### src/rtl/scroll_pkg.sv
// Shared constants and types for the scroll controller.
// The lane widths are fixed package constants, so the lane-state struct
// has the same layout wherever it is used.
package scroll_pkg;

  localparam int PAN_W  = 9;              // integer pan width in pixels
  localparam int FRAC_W = 4;              // fractional bits of the accumulator
  localparam int VEL_W  = 8;              // signed velocity width
  localparam int ACC_W  = PAN_W + FRAC_W; // accumulator width
  localparam int SUM_W  = ACC_W + 2;      // headroom for the signed bounce test

  // Register offsets within a layer's 4-word window
  localparam logic [1:0] REG_VEL     = 2'd0;
  localparam logic [1:0] REG_CTRL    = 2'd1;
  localparam logic [1:0] REG_LIMIT   = 2'd2;
  localparam logic [1:0] REG_LOADPOS = 2'd3;

  // CTRL bit positions
  localparam int CTRL_ENABLE_BIT = 0;
  localparam int CTRL_BOUNCE_BIT = 1;

  typedef struct packed {
    logic [VEL_W-1:0] vel;
    logic             enable;
    logic             bounce;
    logic [PAN_W-1:0] limit;
    logic [ACC_W-1:0] acc;
    logic             pending;
  } lane_state_t;

  // Two's-complement negate; the most-negative value saturates to max positive.
  function automatic logic [VEL_W-1:0] negate_sat(input logic [VEL_W-1:0] v);
    if (v == {1'b1, {(VEL_W-1){1'b0}}}) return {1'b0, {(VEL_W-1){1'b1}}};
    return ~v + VEL_W'(1);
  endfunction

endpackage

### src/rtl/scroll_if.sv
// Register-write bus of the scroll controller.
// With SCROLL_READBACK_EN defined, adds the read strobe and read data.
interface scroll_if #(parameter int NUM_LAYERS = 2);

  localparam int ADDR_W = $clog2(NUM_LAYERS) + 2;

  logic              regWrite;
  logic [ADDR_W-1:0] regAddr;
  logic [15:0]       regData;
`ifdef SCROLL_READBACK_EN
  logic              regRead;
  logic [15:0]       regRdData;
`endif

  modport master (
    output regWrite, regAddr, regData
`ifdef SCROLL_READBACK_EN
    , output regRead, input regRdData
`endif
  );

  modport slave (
    input regWrite, regAddr, regData
`ifdef SCROLL_READBACK_EN
    , input regRead, output regRdData
`endif
  );

endinterface

### src/rtl/scroll_lane.sv
// One scroll lane: shadow registers, position accumulator, wrap/bounce.
// Active VEL/CTRL/LIMIT are consumed only on the commit cycle, where they
// equal the register values held before that cycle, so one register set
// serves as both shadow and active copy.
// SCROLL_READBACK_EN adds a combinational read word for the top-level mux.
module scroll_lane
  import scroll_pkg::*;
(
  input  logic             clk,
  input  logic             rst_n,
  input  logic             vsync_i,
  input  logic             wr_en_i,
  input  logic [1:0]       offset_i,
  input  logic [PAN_W-1:0] wr_data_i,
  output logic [PAN_W-1:0] pan_o
`ifdef SCROLL_READBACK_EN
  ,
  output logic [15:0]      rd_word_o
`endif
);

  lane_state_t      state_q, state_d;
  logic [PAN_W-1:0] loadpos_q, loadpos_d;

  logic             wr_vel, wr_ctrl, wr_limit, wr_load;
  logic [SUM_W-1:0] next_pos;
  logic [SUM_W-1:0] limit_fx;
  logic             next_neg, next_over;

  // Write decode and the candidate next position for this frame
  always_comb begin
    wr_vel    = wr_en_i && (offset_i == REG_VEL);
    wr_ctrl   = wr_en_i && (offset_i == REG_CTRL);
    wr_limit  = wr_en_i && (offset_i == REG_LIMIT);
    wr_load   = wr_en_i && (offset_i == REG_LOADPOS);
    next_pos  = {2'b00, state_q.acc}
              + {{(SUM_W-VEL_W){state_q.vel[VEL_W-1]}}, state_q.vel};
    limit_fx  = {2'b00, state_q.limit, {FRAC_W{1'b0}}};
    next_neg  = next_pos[SUM_W-1];
    next_over = !next_neg && (next_pos > limit_fx);
  end

  // Frame commit first, then register writes, so a coincident write wins
  always_comb begin
    // NOTE: every variable gets a default first, so no path can infer a latch.
    state_d   = state_q;
    loadpos_d = loadpos_q;
    if (vsync_i) begin
      if (state_q.pending) begin
        state_d.acc     = {loadpos_q, {FRAC_W{1'b0}}};
        state_d.pending = 1'b0;
      end else if (state_q.enable) begin
        if (!state_q.bounce) begin
          state_d.acc = next_pos[ACC_W-1:0];
        end else if (next_neg) begin
          state_d.acc = '0;
          state_d.vel = negate_sat(state_q.vel);
        end else if (next_over) begin
          state_d.acc = limit_fx[ACC_W-1:0];
          state_d.vel = negate_sat(state_q.vel);
        end else begin
          state_d.acc = next_pos[ACC_W-1:0];
        end
      end
    end
    if (wr_vel)   state_d.vel = wr_data_i[VEL_W-1:0];
    if (wr_ctrl) begin
      state_d.enable = wr_data_i[CTRL_ENABLE_BIT];
      state_d.bounce = wr_data_i[CTRL_BOUNCE_BIT];
    end
    if (wr_limit) state_d.limit = wr_data_i;
    if (wr_load) begin
      loadpos_d       = wr_data_i;
      state_d.pending = 1'b1;
    end
  end

  // Lane state registers
  always_ff @(posedge clk or negedge rst_n) begin
    // NOTE: non-blocking assignments keep every flop sampling pre-edge values.
    if (!rst_n) begin
      state_q   <= '0;
      loadpos_q <= '0;
    end else begin
      state_q   <= state_d;
      loadpos_q <= loadpos_d;
    end
  end

  assign pan_o = state_q.acc[ACC_W-1:FRAC_W];

`ifdef SCROLL_READBACK_EN
  // Read word for the selected offset
  always_comb begin
    rd_word_o = '0;
    case (offset_i)
      REG_VEL:     rd_word_o = {{(16-VEL_W){state_q.vel[VEL_W-1]}}, state_q.vel};
      REG_CTRL:    rd_word_o = {14'b0, state_q.bounce, state_q.enable};
      REG_LIMIT:   rd_word_o = {{(16-PAN_W){1'b0}}, state_q.limit};
      REG_LOADPOS: rd_word_o = {state_q.pending, 6'b0, state_q.acc[ACC_W-1:FRAC_W]};
      default:     rd_word_o = '0;
    endcase
  end
`endif

endmodule

### src/rtl/scroll_controller.sv
// Per-layer scroll-position generator for the background layer pan inputs.
// Holds address decode, the frame counter, pan packing and, with
// SCROLL_READBACK_EN defined, the registered readback mux.
// Lane widths come from scroll_pkg; NUM_LAYERS must be at least 2.
module scroll_controller
  import scroll_pkg::*;
#(
  parameter int NUM_LAYERS = 2
) (
  input  logic                        clkPixel,
  input  logic                        resetN,
  input  logic                        vsyncStarting,
  scroll_if.slave                     bus,
  output logic [NUM_LAYERS*PAN_W-1:0] pan,
  output logic [15:0]                 frameCount
);

  localparam int LAYER_W = $clog2(NUM_LAYERS);
  localparam int ADDR_W  = LAYER_W + 2;

  logic [LAYER_W-1:0] layer;
  logic [15:0]        frame_count_q, frame_count_d;
  logic               unused_data_bits;

  assign layer = bus.regAddr[ADDR_W-1:2];
  // Upper data bits carry no register field
  assign unused_data_bits = ^bus.regData[15:PAN_W];

`ifdef SCROLL_READBACK_EN
  logic [15:0] lane_rd [NUM_LAYERS];
`endif

  // Layers at or beyond NUM_LAYERS match no lane, so their writes are dropped
  for (genvar i = 0; i < NUM_LAYERS; i++) begin : g_lane
    logic wr_en;
    assign wr_en = bus.regWrite && (layer == LAYER_W'(i));

    scroll_lane u_lane (
      .clk       (clkPixel),
      .rst_n     (resetN),
      .vsync_i   (vsyncStarting),
      .wr_en_i   (wr_en),
      .offset_i  (bus.regAddr[1:0]),
      .wr_data_i (bus.regData[PAN_W-1:0]),
      .pan_o     (pan[i*PAN_W +: PAN_W])
`ifdef SCROLL_READBACK_EN
      ,
      .rd_word_o (lane_rd[i])
`endif
    );
  end

  // Frame counter advances on each frame strobe and wraps naturally
  always_comb begin
    frame_count_d = vsyncStarting ? frame_count_q + 16'd1 : frame_count_q;
  end

  // Frame counter register
  always_ff @(posedge clkPixel or negedge resetN) begin
    if (!resetN) frame_count_q <= '0;
    else         frame_count_q <= frame_count_d;
  end

  assign frameCount = frame_count_q;

`ifdef SCROLL_READBACK_EN
  logic [15:0] rd_data_q, rd_data_d;

  // Capture the addressed word on a read; hold it otherwise
  always_comb begin
    rd_data_d = rd_data_q;
    if (bus.regRead) begin
      rd_data_d = '0;
      for (int i = 0; i < NUM_LAYERS; i++) begin
        if (layer == LAYER_W'(i)) rd_data_d = lane_rd[i];
      end
    end
  end

  // Read data register
  always_ff @(posedge clkPixel or negedge resetN) begin
    if (!resetN) rd_data_q <= '0;
    else         rd_data_q <= rd_data_d;
  end

  assign bus.regRdData = rd_data_q;
`endif

endmodule

### src/flat_wrapper.sv
// flat-port wrapper written by rule: the top's interface ports become plain ports
module scroll_controller_flat import scroll_pkg::*;
#(
  parameter int NUM_LAYERS = 2
)
  (clkPixel, resetN, vsyncStarting, pan, frameCount, bus_regWrite, bus_regAddr, bus_regData);
  scroll_if #(.NUM_LAYERS(NUM_LAYERS)) bus_i ();
  input  logic clkPixel;
  input  logic resetN;
  input  logic vsyncStarting;
  output logic [NUM_LAYERS*PAN_W-1:0] pan;
  output logic [15:0] frameCount;
  input wire logic [$bits(bus_i.regWrite)-1:0] bus_regWrite;
  input wire logic [$bits(bus_i.regAddr)-1:0] bus_regAddr;
  input wire logic [$bits(bus_i.regData)-1:0] bus_regData;
  assign bus_i.regWrite = bus_regWrite;
  assign bus_i.regAddr = bus_regAddr;
  assign bus_i.regData = bus_regData;
  scroll_controller #(.NUM_LAYERS(NUM_LAYERS)) u_core (.clkPixel(clkPixel), .resetN(resetN), .vsyncStarting(vsyncStarting), .bus(bus_i), .pan(pan), .frameCount(frameCount));
endmodule
### config.mk
export PLATFORM = asap7
export DESIGN_NAME = scroll_controller_flat
export DESIGN_NICKNAME = d
export VERILOG_FILES = /design/src/rtl/scroll_pkg.sv /design/src/rtl/scroll_if.sv /design/src/rtl/scroll_lane.sv /design/src/rtl/scroll_controller.sv /design/src/flat_wrapper.sv
export SDC_FILE = /design/constraint.sdc
export NUM_CORES = 1
export LEC_CHECK = 0
export BUFFER_PORTS_ARGS = -buffer_cell BUFx3_ASAP7_75t_R
export CORE_MARGIN = 1
export CORE_UTILIZATION = 35
export CORNER = TC
export CTS_BUF_LIST = BUFx8_ASAP7_75t_R BUFx16f_ASAP7_75t_R
export CTS_CLUSTER_SIZE = 28
export DETAILED_ROUTE_END_ITERATION = 8
export GPL_TIMING_DRIVEN = 0
export PLACE_DENSITY_LB_ADDON = 0.2
export SETUP_SLACK_MARGIN = 2.0
export SLEW_MARGIN = 20
export SYNTH_ARGS = -nofsm -noshare
export SYNTH_HDL_FRONTEND = slang
export SYNTH_SLANG_ARGS = --single-unit
### constraint.sdc
# times in ps, capacitances in fF
create_clock -name clkPixel -period 940 [get_ports clkPixel]
set_input_delay 188 -clock clkPixel [delete_from_list [all_inputs] [get_ports clkPixel]]
set_output_delay 188 -clock clkPixel [all_outputs]
set_load 3 [all_outputs]
==> flow_summary.yaml <==
routing:
  via_per_inst: 7.56
  detail_route.wl_per_cell_microns: 2.37
  dr.first_iter.drc_count: 268
  via_count: 9233
  drtPass1Iterations: 4
  antenna_left: 0
  drc_errors: 0
  finalWirelength_microns: 2900
power_and_ir_drop:
  p_leak_uw: 0.0966
  p_int_uw: 684
  p_sw_uw: 539
  powerDensity_mw_per_mm2: 8910
  switching_share: 0.441
  clkPwrFrac: 0.074
  ir_drop_mv: 2.41
  seqPwrFrac: 0.178
  p_comb_frac: 0.748
finish:
  fin_util: 0.403
  drive_gt1_frac: 0.350
  area_growth_syn_to_layout_pct: 13.0
  diodes: 0
  nFillCells: 1724
  num-nets-final: 1106
place:
  io_buffers: 46
  gp_congestion: 0.570
  dp_hpwl_microns: 2190
logic_synthesis:
  async_flop_share: 1.00
  yosysWarnings: 1
  syn_area_sq_um: 122
  yosysSeqAreaShare: 0.312
  yosysUniqueCellTypes: 45
  synth-main-ff-cell: "DFFASRHQNx1"
  syn_inst: 923
  syn_avg_cell_area_sq_um: 0.132
  ys_ff_latch: 100
clocking:
  clk_path_buf_depth: 2
  cts_root_buf: "BUFx8"
  hold_buffers: 0
  clk_pin_slew_worst_paths_ps: 21
  clk_latency_ps: 59
  cts_setup_buffers: 0
  h-tree-depth: 3
  numClockSinks: 100
  cts_resized: 0
  cts_tree: "done"
  numCtsBuffers: 9
setup_path:
  startpoint_type: "register"
  slowest_stage: "DFFASRHQNx1"
  arrival_ps: 635
  critPathBufInv: 0
  critPathTopFamily: "compound AO/OA/AOI/OAI gates"
  slowest_delay_ps: 93
  endpoint_kind: "register"
  worstSetupPathType: "register to register"
  crit_path_cell_trace: "OA211x2 -> OR4x2 -> AO21x2 -> AO221x2 -> XNOR2x1 -> OR5x1 -> OR3x1 -> AO221x2 -> AND2x4 -> OR5x1 -> OA211x2"
  worstPathRequired_ps: 991
  crit_path_max_fanout: 9
timing:
  min_period_over_period: 0.622
  holdWs_ps: 71.4
  finalMaxSlewViolations: 0
  setup_viol: 0
  tns_ps: 0
  fmax_mhz: 1710
  fin_worst_skew_ps: 4.83
  relSlewSlack: 0.725
  rsz0062_at_grt: "false"
  fin_crit_ps: 584
  hold_violations: 0
  worstMarginPinSlew_ps: 88.0
grt:
  grt_pass1_vias: 7904
  gr-total-overflow: 0
  grt_max_degree: 44
  grtUsageTotal: 0.0816
  grt_pass1_wl_microns: 4400
worst_hold_path:
  min_path_type: "register to register"
job:
  timing.max_cap.violations: 0
floorplan:
  num_rows: 68
  initial_core_util: 0.357
  die_h_microns: 20.6
  dieArea_sq_um: 426
  core-area_sq_um: 341
  die_w_microns: 20.6
  io_pins: 57
status:
  status: "finished, final reports clean"
routing by layer:
layer,global-route usage,routed length (microns),up-vias
M6,0,0,0
M7,0,0,-
M2,0.222,1360,5307
M5,0.0127,32,0
M4,0.0153,196,40
M1,-,-,3439
M3,0.149,1310,447
area by class of cell:
class | instances | area (sq um) | share of cell area
Clock buffer | 11 | 1.92 | 0.0140
Sequential cell | 100 | 37.9 | 0.276
Timing Repair Buffer | 48 | 4.91 | 0.0358
Buffer | 71 | 5.86 | 0.0427
Multi-Input combinational cell | 655 | 73.6 | 0.536
Inverter | 96 | 4.20 | 0.0306
Clock inverter | 5 | 0.627 | 0.00456
Tie cell | 100 | 4.37 | 0.0318
Tap cell | 136 | 3.97 | 0.0289
sequential cells by signal (all words and copies together) (netlist names):
register / count
u_core.g_lane.u_lane.state_q: 30
u_core.g_lane.u_lane.loadpos_q: 18
u_core.frameCount: 16
u_core.g_lane.u_lane.limit_fx: 18
u_core.g_lane.u_lane.pan_o: 18
cells in the final DEF (no fill, tap or decap), types with 16 or more instances in the layout:
cell / Yosys / routed
NAND2x1: 43 / 43
AND2x2: 57 / 57
BUFx3: 9 / 54
TIEHIx1: 1 / 100
INVx1: 96 / 96
DFFASRHQNx1: 100 / 100
AND4x1: 31 / 31
AND3x1: 41 / 41
BUFx2: 53 / 53
OR3x1: 34 / 34
OR4x1: 16 / 16
OA21x2: 38 / 38
XNOR2x2: 52 / 52
AOI21x1: 26 / 26
AO21x1: 84 / 84
OA31x2: 16 / 16
OR5x1: 16 / 16
NOR2x1: 48 / 48
OA211x2: 18 / 18
OR2x2: 21 / 21
synthesized netlist by cell type (31+ instances only):
cell type / n / share of area
NAND2x1: 43 / 0.031
AND3x1: 41 / 0.029
NOR2x1: 48 / 0.035
OA21x2: 38 / 0.032
OR3x1: 34 / 0.024
AND2x2: 57 / 0.041
AO21x1: 84 / 0.060
XNOR2x2: 52 / 0.069
INVx1: 96 / 0.035
BUFx2: 53 / 0.032
DFFASRHQNx1: 100 / 0.31
AND4x1: 31 / 0.026
worst register-to-register path: stages, from the launching register on:
cell         delay (ps)
DFFASRHQNx1          93
OA211x2              61
OR4x2                59
AO21x2               41
AO221x2              46
XNOR2x1              24
OR5x1                55
OR3x1                36
AO221x2              46
AND2x4               33
OR5x1                46
OA211x2              36
final timing paths:
path,from,to,slack (ps),cells past startpoint
hold reg to reg,u_core.g_lane[0].u_lane.limit_fx[9]$_DFFE_PN0P_,u_core.g_lane[0].u_lane.limit_fx[9]$_DFFE_PN0P_,71,2
max in group asynchronous,resetN,u_core.frameCount[2]$_DFFE_PN0P_,689,3
min in group asynchronous,resetN,u_core.g_lane[0].u_lane.loadpos_q[7]$_DFFE_PN0P_,133,1
setup / recovery,u_core.g_lane[1].u_lane.state_q[26]$_DFFE_PN0P_,u_core.g_lane[1].u_lane.state_q[31]$_DFFE_PN0P_,356,11
hold / removal,u_core.g_lane[0].u_lane.limit_fx[9]$_DFFE_PN0P_,u_core.g_lane[0].u_lane.limit_fx[9]$_DFFE_PN0P_,71,2
setup reg to reg,u_core.g_lane[1].u_lane.state_q[26]$_DFFE_PN0P_,u_core.g_lane[1].u_lane.state_q[31]$_DFFE_PN0P_,356,11
cell families (layout without fill, tap and decap cells):
family | Yosys count | count (layout) | share of synthesized area
compound gates | 251 | 251 | 0.251
xor+xnor | 71 | 71 | 0.0941
fa+ha+maj | 9 | 9 | 0.0109
buf+inv | 167 | 231 | 0.0827
flops | 100 | 100 | 0.312
other cells | 1 | 100 | 0.000360
simple gates | 324 | 324 | 0.249
per-stage QoR:
stage               cells  power (uW)  instance area [sq um]  setup slack [ps]
floorplan            1022        1010                    126               368
global placement     1204        1130                    134               316
detailed placement   1206        1130                    135               314
CTS                  1222        1220                    137               361
global route         1222        1270                    137               348
finish               1222        1220                    137               356
power groups by stage:
stage / Combinational (uW) / Clock (uW) / Sequential, uW
floorplan: 793 / 0 / 213
global placement: 907 / 0 / 222
detailed placement: 909 / 0 / 221
CTS: 913 / 91.6 / 218
global route: 953 / 95.8 / 222
finish: 915 / 90.1 / 218
(Power assumes the default switching activity.)
